### src/rtl/mmc_cmd_tx_if.sv
// Command request channel between the command register block and mmc_cmd_tx.
// The register block is the master; the serialiser is the slave.
interface mmc_cmd_tx_if;
    logic        start_i;
    logic [5:0]  cmd_idx_i;
    logic [31:0] arg_i;
    logic        abort_i;
    logic        busy_o;
    logic        done_o;

    modport master (
        output start_i, cmd_idx_i, arg_i, abort_i,
        input  busy_o, done_o
    );

    modport slave (
        input  start_i, cmd_idx_i, arg_i, abort_i,
        output busy_o, done_o
    );
endinterface

### src/rtl/mmc_cmd_tx.sv
// MMC/SD command token serialiser: start, transmission, index, argument, CRC7, end bit.
// Launches one bit per bit strobe and steers an external CRC7 generator.
module mmc_cmd_tx (
    input  logic        clk_i,
    input  logic        rst_i,
    input  logic        bit_stb_i,
    mmc_cmd_tx_if.slave req,
    input  logic [6:0]  crc_i,
    output logic        crc_clear_o,
    output logic        crc_enable_o,
    output logic        crc_bit_o,
    output logic        cmd_o,
    output logic        cmd_oe_o
);

    localparam logic [2:0] S_IDLE    = 3'd0;
    localparam logic [2:0] S_ARMED   = 3'd1;
    localparam logic [2:0] S_DATA    = 3'd2;
    localparam logic [2:0] S_CRC     = 3'd3;
    localparam logic [2:0] S_END     = 3'd4;
    localparam logic [2:0] S_RELEASE = 3'd5;

    logic [2:0]  state_q;
    logic [39:0] shift_q;
    logic [5:0]  cnt_q;
    logic [2:0]  crc_cnt_q;
    logic [5:0]  crc_q;
    logic        cmd_q;
    logic        oe_q;
    logic        done_q;
    logic        busy;

    assign busy         = (state_q != S_IDLE);
    assign req.busy_o   = busy;
    assign req.done_o   = done_q;
    assign cmd_o        = cmd_q;
    assign cmd_oe_o     = oe_q;

    // The generator is cleared on acceptance and absorbs each of the 40 covered
    // bits on the same strobe that launches it onto the line.
    assign crc_clear_o  = req.start_i & ~busy;
    assign crc_enable_o = bit_stb_i & ((state_q == S_ARMED) | (state_q == S_DATA));
    assign crc_bit_o    = shift_q[39];

    // NOTE: every register here is state, so all assignments are non-blocking;
    // the shift register is reset too, making its contents deterministic out of reset.
    always_ff @(posedge clk_i or posedge rst_i) begin
        if (rst_i) begin
            state_q   <= S_IDLE;
            shift_q   <= '0;
            cnt_q     <= '0;
            crc_cnt_q <= '0;
            crc_q     <= '0;
            cmd_q     <= 1'b1;
            oe_q      <= 1'b0;
            done_q    <= 1'b0;
        end else begin
            done_q <= 1'b0;
            if (state_q == S_IDLE) begin
                // A strobe in the acceptance cycle is deliberately ignored.
                if (req.start_i) begin
                    shift_q   <= {1'b0, 1'b1, req.cmd_idx_i, req.arg_i};
                    cnt_q     <= '0;
                    crc_cnt_q <= '0;
                    state_q   <= S_ARMED;
                end
            end else if (req.abort_i) begin
                state_q <= S_IDLE;
                oe_q    <= 1'b0;
                cmd_q   <= 1'b1;
            end else if (bit_stb_i) begin
                case (state_q)
                    S_ARMED: begin
                        cmd_q   <= shift_q[39];
                        oe_q    <= 1'b1;
                        shift_q <= {shift_q[38:0], 1'b0};
                        cnt_q   <= 6'd1;
                        state_q <= S_DATA;
                    end
                    S_DATA: begin
                        cmd_q   <= shift_q[39];
                        shift_q <= {shift_q[38:0], 1'b0};
                        if (cnt_q == 6'd39) begin
                            state_q <= S_CRC;
                        end else begin
                            cnt_q <= cnt_q + 6'd1;
                        end
                    end
                    S_CRC: begin
                        // crc_i is only valid on the first CRC strobe; keep the rest locally.
                        if (crc_cnt_q == 3'd0) begin
                            cmd_q <= crc_i[6];
                            crc_q <= crc_i[5:0];
                        end else begin
                            cmd_q <= crc_q[5];
                            crc_q <= {crc_q[4:0], 1'b0};
                        end
                        if (crc_cnt_q == 3'd6) begin
                            state_q <= S_END;
                        end else begin
                            crc_cnt_q <= crc_cnt_q + 3'd1;
                        end
                    end
                    S_END: begin
                        cmd_q   <= 1'b1;
                        state_q <= S_RELEASE;
                    end
                    S_RELEASE: begin
                        oe_q    <= 1'b0;
                        cmd_q   <= 1'b1;
                        done_q  <= 1'b1;
                        state_q <= S_IDLE;
                    end
                    default: begin
                        state_q <= S_IDLE;
                    end
                endcase
            end
        end
    end

endmodule

### src/flat_wrapper.sv
// flat-port wrapper written by rule: the top's interface ports become plain ports
module mmc_cmd_tx_flat 
  (clk_i, rst_i, bit_stb_i, crc_i, crc_clear_o, crc_enable_o, crc_bit_o, cmd_o, cmd_oe_o, req_start_i, req_cmd_idx_i, req_arg_i, req_abort_i, req_busy_o, req_done_o);
  mmc_cmd_tx_if req_i ();
  input  logic clk_i;
  input  logic rst_i;
  input  logic bit_stb_i;
  input  logic [6:0] crc_i;
  output logic crc_clear_o;
  output logic crc_enable_o;
  output logic crc_bit_o;
  output logic cmd_o;
  output logic cmd_oe_o;
  input wire logic [$bits(req_i.start_i)-1:0] req_start_i;
  input wire logic [$bits(req_i.cmd_idx_i)-1:0] req_cmd_idx_i;
  input wire logic [$bits(req_i.arg_i)-1:0] req_arg_i;
  input wire logic [$bits(req_i.abort_i)-1:0] req_abort_i;
  output wire logic [$bits(req_i.busy_o)-1:0] req_busy_o;
  output wire logic [$bits(req_i.done_o)-1:0] req_done_o;
  assign req_i.start_i = req_start_i;
  assign req_i.cmd_idx_i = req_cmd_idx_i;
  assign req_i.arg_i = req_arg_i;
  assign req_i.abort_i = req_abort_i;
  assign req_busy_o = req_i.busy_o;
  assign req_done_o = req_i.done_o;
  mmc_cmd_tx u_core (.clk_i(clk_i), .rst_i(rst_i), .bit_stb_i(bit_stb_i), .req(req_i), .crc_i(crc_i), .crc_clear_o(crc_clear_o), .crc_enable_o(crc_enable_o), .crc_bit_o(crc_bit_o), .cmd_o(cmd_o), .cmd_oe_o(cmd_oe_o));
endmodule
### config.mk
export PLATFORM = ihp-sg13g2
export DESIGN_NAME = mmc_cmd_tx_flat
export DESIGN_NICKNAME = d
export VERILOG_FILES = /design/src/rtl/mmc_cmd_tx_if.sv /design/src/rtl/mmc_cmd_tx.sv /design/src/flat_wrapper.sv
export SDC_FILE = /design/constraint.sdc
export NUM_CORES = 1
export LEC_CHECK = 0
export BUFFER_PORTS_ARGS = -buffer_cell sg13g2_buf_2
export CORE_MARGIN = 17
export CORE_UTILIZATION = 40
export CTS_CLUSTER_SIZE = 7
export DETAILED_ROUTE_END_ITERATION = 16
export GPL_TIMING_DRIVEN = 1
export PLACE_DENSITY = 0.68
export SYNTH_ARGS = -nofsm -noshare
export SYNTH_HDL_FRONTEND = slang
export SYNTH_SLANG_ARGS = --single-unit
### constraint.sdc
create_clock -name clk_i -period 4.3 [get_ports clk_i]
set_clock_uncertainty 0.2 [all_clocks]
set_input_delay 0.43 -clock clk_i [delete_from_list [all_inputs] [get_ports clk_i]]
set_output_delay 0.43 -clock clk_i [all_outputs]
set_load 0.05 [all_outputs]
Yosys cells after proc, flatten, opt, wreduce, memory -nomap -nowiden

Cells that the tools add are included.

Register bits after elaboration: 61
Input port bits: 50
Output and inout bits: 7
Word-level logic and storage cells: 85

$add $sub $neg: 2
Equal/unequal tests: 13
Muxes and demuxes: 36
Bitwise gates (word level): 6
Reduce and logical (&&, ||, !) cells: 20

Operators by type and width:

| cell                | count |
|---|---|
| $mux 40             | 5 |
| $mux 3              | 12 |
| $mux 6              | 6 |
| $pmux 3 s4          | 1 |
| $pmux 6 s2          | 1 |
| $reduce_and 4->1    | 3 |
| $reduce_bool 3->1   | 4 |
| $reduce_and 5->1    | 2 |
| $eq 3x3->1 const B  | 3 |
| $mux 1              | 9 |
| $reduce_bool 2->1   | 4 |
| $add 6x1->6 const B | 1 |
| $eq 3x2->1 const B  | 2 |
| $eq 6x6->1 const B  | 1 |
| $logic_not 3->1     | 2 |
| $reduce_and 3->1    | 2 |
| $ne 2x1->1 const B  | 2 |
| $ne 4x2->1 const B  | 1 |
| $ne 4x4->1 const B  | 1 |
| $reduce_bool 4->1   | 1 |
| $reduce_or 2->1     | 2 |
| $add 3x1->3 const B | 1 |
| $eq 3x1->1 const B  | 1 |
| $ne 3x3->1 const B  | 1 |
| 6 further kinds     | 9 |

Longest topological paths before layout

Gate-level depths: netlist of the first run.

Word-level depth: 6
Gate-level depth with buffers: 8
Depth with buffers taken out: 6

Least setup slack after synthesis of the first run

OpenSTA, ideal clock, no wires.

Path kind: reg-to-output
From: register u_core.state_q[1]
To: output port crc_clear_o
Arrival time: 0.896 ns
Data required time: 3.670 ns
Setup slack: 2.774 ns
Stages on the path, launching flop included: 7
Buffers on the path: 3
Cells stage by stage: dfrbpq_1 -> buf_8 -> nor3_2 -> buf_2 -> buf_1 -> nand2_1 -> inv_1

Cells in the longest elaborated chain, start to end: 3

Ends and longest elaborated chain:

| what                   | line              | source |
|---|---|---|
| from (decl)            | mmc_cmd_tx.sv:23  | `logic [2:0] state_q;` |
| from (signal assigned) | mmc_cmd_tx.sv:49  | `state_q <= S_IDLE;` |
| from (signal assigned) | mmc_cmd_tx.sv:65  | `state_q <= S_ARMED;` |
| from (signal assigned) | mmc_cmd_tx.sv:68  | `state_q <= S_IDLE;` |
| $reduce_bool 3->1      | mmc_cmd_tx.sv:33  | `assign busy = (state_q != S_IDLE);` |
| $not 1->1              | mmc_cmd_tx.sv:41  | `assign crc_clear_o = req.start_i & ~busy;` |
| $and 1x1->1            | mmc_cmd_tx.sv:41  |  |
| to (decl)              | flat_wrapper.sv:9 | `output logic crc_clear_o;` |

No other way between the ends.

Final worst setup path of the first run

From: register u_core.state_q[1]
To: register u_core.shift_q[35]

Cells in the longest elaborated chain, start to end: 4
Elaborated cells on any way between the ends: 10
Those cells by class: eq/ne (4); mux (1); reduce/logical (5)

Ends and longest elaborated chain:

| what                                     | line             | source |
|---|---|---|
| $eq 3x2->1 or $eq 3x1->1 (tied branches) | mmc_cmd_tx.sv:72 | `case (state_q)` |
| $reduce_or 2->1 (no source line)         | --               |  |
| $reduce_bool 2->1 (no source line)       | --               |  |
| $reduce_and 4->1 (no source line)        | --               |  |
| to (signal assigned)                     | mmc_cmd_tx.sv:62 | `shift_q <= {1'b0, 1'b1, req.cmd_idx_i, req.arg_i};` |
| to (signal assigned)                     | mmc_cmd_tx.sv:76 | `shift_q <= {shift_q[38:0], 1'b0};` |
| to (signal assigned)                     | mmc_cmd_tx.sv:82 | `shift_q <= {shift_q[38:0], 1'b0};` |
| to (decl)                                | mmc_cmd_tx.sv:24 | `logic [39:0] shift_q;` |

Several ways; a longest one is shown, not always the timed one.
A chain may end at the register's enable or synchronous reset.

==> results.tsv, run 1 <==
stage	metric	value	unit
detailed_routing	drt first pass iters	4	
layout	n_diodes	0	
synth	yosys warns	1	
detailed_routing	wire per inst	25.9	um
power_and_ir_drop	Clk pwr share	17.6	%
die	n_taps	0	
die	core area	14100	um^2
detailed_routing	routed wl Metal3	4.72	mm
power_and_ir_drop	Leak	0.504	uW
critical_path	Worst R2R Start	u_core.state_q[1]	
layout	fin cells	365	
critical_path	CP most frequent cell	buf_1	
sta	Final Hold Fails	0	
layout	final net count	414	
hold_path	worst hold stages	3	
place	gpl congestion	0.512	
sta	max_slew headroom	86.5	%
critical_path	CP max stage cell	nor2_1	
synth	Post-Synthesis Cells	279	
global_routing	global-route wire length before repair	14.9	mm
sta	final worst-path cycle share	49.8	%
layout	fillers	814	
place	Placed Instances	345	
global_routing	initial antenna violation count	0	
sta	setup TNS	0	ns
cts	TritonCTS clock tree	done	
cts	Num CTS Buffers	17	
die	num rows	31	
critical_path	slowest stage delay, CP	0.28	ns
die	starting density of the core	41.3	%
layout	commonest non-fill, non-tap cell in the layout	mux2_1	
place	port bufs	56	
cts	Hold Buf Count CTS	0	
critical_path	Crit path max-delay family	buffers and inverters	
global_routing	total global routing track utilization	5.57	%
detailed_routing	Vias	2185	
cts	post-cts sizing count	0	
synth	Synth Flop Type	dfrbpq_1	
die	Die X-Extent	154	um
cts	H-tree Lvls	4	
detailed_routing	uppermost layer routed	Metal4	
global_routing	pin count of the biggest net entering global routing	17	
run_status	failing checks	fanout limit	
sta	final slew viol count	0	
detailed_routing	DR WL Metal4	34	um
critical_path	Critical Path RT	4.31	ns
place	post-DP HPWL	7.28	mm
critical_path	CP Cell Sequence	buf_1 -> buf_1 -> xor2_1 -> a22oi_1 -> nor2_1 -> buf_1 -> buf_1 -> mux2_1	
synth	post-synthesis register bit count	61	
hold_path	Hold WC Path Type	input pin to register	
synth	synth unique cells	29	
die	die area	23800	um^2
power_and_ir_drop	Comb pwr share	33.7	%
die	chip height	154	um
synth	syn_area_per_cell	20.8	um^2
cts	worst skew pair latency	0.32	ns
hold_path	Hold Crit Endpoint	u_core.shift_q[0]	
sta	Max Clk Rate	467	MHz
detailed_routing	final WL	9.47	mm
cts	CTS sink count	61	
sta	minimum clock period	2.14	ns
global_routing	total grt overflow	0	
detailed_routing	vias per inst	5.99	
critical_path	crit path buf inv count	4	
die	Ports	57	
sta	worst hold slack	0.0794	ns
detailed_routing	Post-route DRC	0	
sta	Worst-Margin Slew	0.340	ns
power_and_ir_drop	P_sw	617	uW
global_routing	vias in the first global route	2453	
power_and_ir_drop	internal cell power	1890	uW
detailed_routing	post-route antenna net violation count	0	
detailed_routing	DRT Metal2 WL	4.71	mm
power_and_ir_drop	sw frac	24.6	%
critical_path	reg-to-reg slack, setup	2.16	ns
critical_path	critical path arrival	2.15	ns
run_status	status	finished with violations	
cts	Root Buffer Master	buf_4	
synth	sequential element share of the synthesized area	51.5	%
synth	syn_nets	329	
sta	RSZ-0062 raised after global routing	no	
critical_path	worst reg2reg path endpoint	u_core.shift_q[35]	
critical_path	crit path launch type	register	
critical_path	Max Fanout on Critical Path	8	
power_and_ir_drop	share of power burned in registers	48.7	%
layout	share of layout cells above drive strength 1	21.6	%
layout	Area Overhead vs Synth	15.0	%
cts	clock buffer depth	2	
run	Max Cap Violations	0	
critical_path	WS Path Type	register to register	
critical_path	Worst setup EP type	register	
sta	final setup fails	0	
sta	pins over their fanout limit	1	
synth	Cell Area, Synth	5800	um^2
detailed_routing	DRT iter0 DRCs	81	
critical_path	reg2reg path depth	8	
power_and_ir_drop	power per cell area	375	nW/um^2
layout	most frequent cells in the layout	84 x mux2_1, 61 x dfrbpq_1, 56 x buf_2	
cts	Reg clk slew, reported paths	0.03	ns
cts	Post-CTS Setup Bufs	0	
hold_path	hold_sp	req_arg_i[0]	
power_and_ir_drop	IR drop worst, VDD	4210	uV
[worst max-delay path by stage]
stage / end / from / cells past startpoint / slack (ns)
final: u_core.shift_q[35] / u_core.state_q[1] / 8 / 2.16
after global routing: u_core.shift_q[12] / u_core.state_q[1] / 8 / 2.01
after CTS: u_core.shift_q[12] / u_core.state_q[1] / 8 / 2.16
after detailed placement: u_core.shift_q[14] / u_core.state_q[1] / 8 / 2.16
after global placement: u_core.shift_q[11] / bit_stb_i / 7 / 2.26
after floorplan: u_core.cmd_o / rst_i / 1 / 2.39
[metal layers]
metal | vias up | global-route usage, %
Metal2 | 982 | 12.2
Metal4 | 0 | 0
Metal3 | 8 | 10.2
Metal1 | 1195 | -
Metal5 | - | 0
[registers in the layout, summed over array words and instances (netlist names)]
name               cells
u_core.cmd_o           1
u_core.cmd_oe_o        1
u_core.cnt_q           6
u_core.crc_cnt_q       3
u_core.crc_q           6
u_core.req.done_o      1
u_core.shift_q        40
u_core.state_q         3
[power groups by stage]
| stage | registers, uW | clock network, uW | logic (uW) |
|---|---|---|---|
| floorplan | 1210 | 0 | 742 |
| global placement | 1220 | 0 | 832 |
| detailed placement | 1230 | 0 | 852 |
| CTS | 1220 | 449 | 855 |
| global route | 1240 | 474 | 922 |
| finish | 1220 | 440 | 845 |
[stage by stage]
step	power [uW]	instance area, um^2	utilization (%)	setup WS, ns
2_1_floorplan	1950	5800	-	2.39
3_3_place_gp	2060	6260	44.5	2.26
3_5_place_dp	2080	6260	44.5	2.16
4_1_cts	2530	6670	47.4	2.16
5_1_grt	2640	6670	47.4	2.01
6_report	2500	6670	47.4	2.16
[tightest hold or removal path, cell delays in order]
cell and delay [ns]:
buf_2 0.06, nand3_1 0.04, o21ai_1 0.04
[layout make-up]
type / instances / area (um^2) / area share (%)
clock buffers: 17 / 392 / 5.87
clock inverters: 3 / 16.3 / 0.245
inverters: 16 / 88.9 / 1.33
multi-input cells: 186 / 2490 / 37.3
flip-flops and latches: 61 / 2990 / 44.8
repair buffers: 82 / 697 / 10.4
[Yosys cell counts, types with 3 or more instances]
cell      instances  area, um^2
buf_1             5        36.3
nand3_1           4        36.3
nand2_1          14         102
dfrbpq_1         61        2990
a22oi_1           4        43.4
buf_2             3        27.2
a21o_1            5        63.5
inv_1            15        81.6
nor3_1            4        36.3
nor2b_1           5        45.4
nand4_1           3        32.7
a21oi_1          15         136
nor4_1            3        32.7
mux2_1           84        1520
nor2_1           14         102
o21ai_1          15         136
nor3_2            3        49.0
buf_8             6         142
xor2_1            3        43.5
and2_1            3        27.2
[logic make-up (layout without fill, tap and decap cells)]
logic type / count (synthesis) / count (layout) / share of synthesized area [%]
buffers and inverters: 32 / 118 / 5.57
AO/OA/AOI/OAI: 40 / 40 / 6.79
AND/OR/NAND/NOR: 59 / 59 / 9.10
XOR/XNOR: 3 / 3 / 0.751
multiplexers: 84 / 84 / 26.3
flip-flops: 61 / 61 / 51.5
(Power assumes the default switching activity.)
==> inputs of run 2 (changes only) <==
clock period = 2 ns   (was 4.3 ns; I/O delays follow)
==> results.tsv, run 2 (same netlist as run 1, synthesis figures left out) <==
stage	metric	value	unit	change
critical_path	Setup crit start	u_core.state_q[2]		
layout	n_diodes	0		unchanged
layout	registers with the most flip-flops	u_core.shift_q x40, u_core.cnt_q x6, u_core.crc_q x6		
detailed_routing	uppermost layer routed	Metal4		
layout	max reg flops	40		unchanged
critical_path	CP Cell Sequence	nor3_2 -> buf_2 -> nand2_1 -> inv_1 -> buf_2		
run_status	status	finished with violations		
power_and_ir_drop	power per cell area	728	nW/um^2	+94%
power_and_ir_drop	IR drop worst, VDD	9770	uV	+130%
sta	setup TNS	0	ns	unchanged
sta	Max Clk Rate	555	MHz	
critical_path	Crit path max-delay family	buffers and inverters		
place	port bufs	56		unchanged
detailed_routing	DR WL Metal4	64	um	+88%
sta	Worst-Margin Slew	0.331	ns	-0.00853 ns
critical_path	Max Fanout on Critical Path	8		unchanged
die	n_taps	0		unchanged
sta	final worst-path cycle share	90.0	%	
detailed_routing	Post-route DRC	0		unchanged
sta	pins over their fanout limit	1		unchanged
critical_path	critical path arrival	1.40	ns	-0.75 ns
cts	Root Buffer Master	buf_4		
sta	minimum clock period	1.80	ns	
detailed_routing	vias per inst	5.64		-5.8%
place	worst slack at placement	0.334	ns	-1.83 ns
cts	Reg clk slew, reported paths	0.03	ns	about the same
critical_path	Worst R2R Start	u_core.state_q[0]		
cts	CTS sink count	61		unchanged
sta	final setup fails	0		unchanged
detailed_routing	drt first pass iters	6		+2
sta	RSZ-0062 raised after global routing	no		
layout	share of layout cells above drive strength 1	20.3	%	-1.4 points
cts	post-cts sizing count	0		unchanged
detailed_routing	Vias	2364		+8.2%
die	Ports	57		unchanged
die	num rows	31		unchanged
layout	fin cells	419		+15%
hold_path	Hold WC Path Type	input pin to async pin		
place	Placed Instances	351		+1.7%
global_routing	total global routing track utilization	6.10	%	+0.53 points
layout	final net count	468		+13%
die	chip height	154	um	unchanged
detailed_routing	DRT Metal2 WL	5.26	mm	+12%
cts	worst skew pair latency	0.32	ns	about the same
critical_path	CP max stage cell	nor3_2		
critical_path	worst reg2reg path endpoint	u_core.shift_q[13]		
cts	TritonCTS clock tree	done		
critical_path	critical path depth	5		-3
detailed_routing	wire per inst	24.1	um	-7.0%
die	die area	23800	um^2	unchanged
critical_path	CP endpoint	crc_clear_o		
global_routing	global-route wire length before repair	16.5	mm	+11%
global_routing	total grt overflow	0		unchanged
critical_path	reg2reg path depth	6		-2
place	post-DP HPWL	7.30	mm	+0.23%
critical_path	crit path buf inv count	3		-1
sta	max_slew headroom	86.8	%	+0.34 points
detailed_routing	post-route antenna net violation count	0		unchanged
cts	H-tree Lvls	4		unchanged
power_and_ir_drop	Leak	0.471	uW	-6.6%
die	starting density of the core	41.3	%	unchanged
layout	most frequent cells in the layout	84 x mux2_1, 62 x buf_2, 61 x dfrbpq_1		
critical_path	CP most frequent cell	buf_2		
layout	fillers	748		-8.1%
critical_path	crit path launch type	register		
critical_path	WS Path Type	register to output pin		
run	Max Cap Violations	0		unchanged
detailed_routing	routed wl Metal3	4.78	mm	+1.2%
detailed_routing	DRT iter0 DRCs	98		+21%
sta	Final Hold Fails	0		unchanged
layout	commonest non-fill, non-tap cell in the layout	mux2_1		
die	core area	14100	um^2	unchanged
critical_path	Worst setup EP type	output pin		
global_routing	initial antenna violation count	0		unchanged
sta	post-route setup slack	0.200	ns	-1.96 ns
global_routing	vias in the first global route	2660		+8.4%
cts	Num CTS Buffers	17		unchanged
critical_path	reg-to-reg slack, setup	0.40	ns	-1.76 ns
critical_path	Critical Path RT	1.60	ns	-2.71 ns
detailed_routing	final WL	10.1	mm	+6.7%
global_routing	pin count of the biggest net entering global routing	17		unchanged
sta	final slew viol count	0		unchanged
critical_path	slowest stage delay, CP	0.28	ns	about the same
run_status	failing checks	fanout limit		
cts	clock buffer depth	2		unchanged
place	gpl congestion	0.515		+0.45%
layout	Area Overhead vs Synth	29.5	%	
layout	most flop-heavy register	u_core.shift_q		
die	Die X-Extent	154	um	unchanged
## run 2: changes by cell type in the layout (fill, tap and decap cells not counted), sizes merged
| cell | before | now |
|---|---|---|
| buf | 99 | 105 |
| dlygate4sd3 | 0 | 48 |
## run 2: layout make-up
type                       instances  area (um^2)  share of cell area, %
clock buffer                      17          392                   5.22
clock inverter                     3         16.3                  0.217
inverter                          16         88.9                   1.18
multi-input combinational        186         2490                   33.1
sequential                        61         2990                   39.8
timing repair buffer             136         1530                   20.4
## run 2: worst min path at each step
stage | from | end | slack, ns
after global placement | u_core.shift_q[38] | u_core.shift_q[38] | 0.08
after detailed placement | u_core.cnt_q[1] | u_core.cnt_q[1] | 0.08
after global routing | rst_i | u_core.shift_q[12] | 0.004
after CTS | rst_i | u_core.shift_q[12] | 0.02
final | rst_i | u_core.shift_q[12] | 0.02
after floorplan | u_core.shift_q[38] | u_core.shift_q[38] | 0.06
## run 2: through the flow
stage	hold WS, ns	total power, uW	util, %	area (um^2)
after floorplan	0.0644	4200	-	5800
after global placement	0.0781	4450	44.9	6310
after detailed placement	0.0842	4480	44.9	6320
after CTS	0.0164	5490	53.4	7510
after global routing	0.00354	5770	53.4	7510
final	0.0190	5470	53.4	7510
## run 2: routing by layer
layer | vias up | GRT usage (%)
Metal5 | - | 0
Metal4 | 0 | 0
Metal3 | 17 | 10.5
Metal2 | 1037 | 14.3
Metal1 | 1310 | -
## run 2: where the power goes
group	internal (uW)	switching (uW)
Sequential	2430	189
Clock	605	336
Combinational	1100	810
## run 2: timing repair
item	4_1_cts	5_1_grt
endpoints found under the hold margin	51	0
hold buffers	48	0
setup buffers	0	0
## run 2: worst reg2reg max path: stages, from the launching register on
cell and delay, ns:
dfrbpq_1 0.23, xor2_1 0.17, a22oi_1 0.09, nor2_1 0.17, buf_2 0.19, buf_1 0.22, mux2_1 0.21
==> inputs of run 3 (changes only) <==
clock period = 2.1 ns   (was 2 ns; I/O delays follow)
==> results.tsv, run 3 (same netlist as run 1, synthesis figures left out) <==
stage	metric	value	unit	change
place	post-DP HPWL	7.45	mm	+2.0%
critical_path	reg-to-reg slack, setup	0.39	ns	about the same
global_routing	total global routing track utilization	6.42	%	+0.33 points
critical_path	WS Path Type	register to output pin		
layout	design area	7510	um^2	unchanged
sta	RSZ-0062 raised after global routing	no		
hold_path	worst hold stages	5		
hold_path	Hold WC Path Type	input pin to register		
die	chip height	154	um	unchanged
critical_path	Max Fanout on Critical Path	8		unchanged
detailed_routing	vias per inst	5.86		+3.9%
layout	share of layout cells above drive strength 1	20.3	%	unchanged
critical_path	crit path launch type	register		
sta	max_slew headroom	86.3	%	-0.45 points
sta	worst hold slack	0.0227	ns	+0.00364 ns
sta	pins over their fanout limit	1		unchanged
layout	max reg flops	40		unchanged
layout	Area Overhead vs Synth	29.5	%	unchanged
run	Max Cap Violations	0		unchanged
global_routing	total grt overflow	0		unchanged
detailed_routing	DRT iter0 DRCs	107		+9.2%
die	n_taps	0		unchanged
detailed_routing	drt first pass iters	4		-2
detailed_routing	wire per inst	25.5	um	+5.5%
sta	Max Clk Rate	545	MHz	
die	Die X-Extent	154	um	unchanged
die	die area	23800	um^2	unchanged
layout	most frequent cells in the layout	84 x mux2_1, 62 x buf_2, 61 x dfrbpq_1		
cts	Root Buffer Master	buf_4		
layout	fillers	763		+2.0%
detailed_routing	final WL	10.7	mm	+5.5%
detailed_routing	Vias	2457		+3.9%
layout	most flop-heavy register	u_core.shift_q		
sta	setup TNS	0	ns	unchanged
global_routing	global-route wire length before repair	17.3	mm	+4.9%
die	Ports	57		unchanged
layout	commonest non-fill, non-tap cell in the layout	mux2_1		
global_routing	initial antenna violation count	0		unchanged
power_and_ir_drop	Leak	0.468	uW	-0.67%
detailed_routing	post-route antenna net violation count	0		unchanged
die	starting density of the core	41.3	%	unchanged
detailed_routing	Post-route DRC	0		unchanged
critical_path	reg2reg path depth	7		+1
place	gpl congestion	0.515		about the same
sta	final setup fails	0		unchanged
sta	final slew viol count	0		unchanged
die	num rows	31		unchanged
cts	worst skew pair latency	0.33	ns	about the same
layout	n_diodes	0		unchanged
cts	Num CTS Buffers	17		unchanged
cts	TritonCTS clock tree	done		
die	core area	14100	um^2	unchanged
place	port bufs	56		unchanged
cts	H-tree Lvls	4		unchanged
power_and_ir_drop	IR drop worst, VDD	6130	uV	-37%
layout	final net count	468		unchanged
cts	clock buffer depth	2		unchanged
critical_path	Critical Path RT	1.69	ns	+0.09 ns
sta	Worst-Margin Slew	0.342	ns	+0.0113 ns
run_status	failing checks	fanout limit		
cts	Reg clk slew, reported paths	0.03	ns	about the same
place	Area after DPL	6320	um^2	unchanged
sta	minimum clock period	1.83	ns	
critical_path	Worst setup EP type	output pin		
cts	CTS sink count	61		unchanged
global_routing	vias in the first global route	2690		+1.1%
run_status	status	finished with violations		
power_and_ir_drop	power per cell area	700	nW/um^2	-3.9%
layout	registers with the most flip-flops	u_core.shift_q x40, u_core.cnt_q x6, u_core.crc_q x6		
critical_path	critical path arrival	1.42	ns	+0.02 ns
sta	final worst-path cycle share	87.3	%	
global_routing	pin count of the biggest net entering global routing	17		unchanged
sta	Final Hold Fails	0		unchanged
run 3: repair_timing:
action | CTS | global route
hold endpoints to repair | 51 | 0
setup buffers | 0 | 0
hold buffers | 48 | 0
resized for setup | 0 | 0
run 3: through the flow:
stage          worst slack, ns  power, uW  util, %  instances
2_1_floorplan            0.412       4000        -        279
3_3_place_gp             0.477       4250     44.9        351
3_5_place_dp             0.433       4300     44.9        351
4_1_cts                  0.224       5280     53.4        419
5_1_grt                  0.115       5540     53.4        419
6_report                 0.266       5260     53.4        419
run 3: worst max-delay path, cell delays in order, from the launching register on:
cell and delay (ns):
dfrbpq_1 0.26, nor3_2 0.28, buf_2 0.23, nand2_1 0.10, inv_1 0.08, buf_2 0.16
run 3: area by class of cell:
type / count / area [um^2] / area share, %
sequential: 61 / 2990 / 39.8
multi-input combinational: 186 / 2490 / 33.1
timing repair buffer: 136 / 1530 / 20.4
clock buffer: 17 / 392 / 5.22
inverter: 16 / 88.9 / 1.18
clock inverter: 3 / 16.3 / 0.217
run 3: worst paths after layout:
check                                endpoint               from
max reg2reg                u_core.shift_q[27]  u_core.state_q[1]
max                               crc_clear_o  u_core.state_q[0]
min in group asynchronous  u_core.shift_q[28]              rst_i
max in group asynchronous  u_core.shift_q[12]              rst_i
min reg2reg                      u_core.cmd_o       u_core.cmd_o
min                              u_core.cmd_o           crc_i[6]
run 3: routing by layer:
| layer | wire [um] | vias to the layer above | share of wire [%] | global-route usage (%) |
|---|---|---|---|---|
| Metal3 | 4810 | 29 | 45 | 10.4 |
| Metal2 | 5720 | 1112 | 54 | 15.9 |
| Metal5 | 0 | - | 0 | 0 |
| Metal4 | 136 | 0 | 1.3 | 0 |
| Metal1 | - | 1316 | - | - |
run 3: report_power, final:
| group | switching (uW) | internal [uW] |
|---|---|---|
| clock network | 327 | 577 |
| logic | 796 | 1050 |
| registers | 192 | 2310 |
| total | 1320 | 3940 |
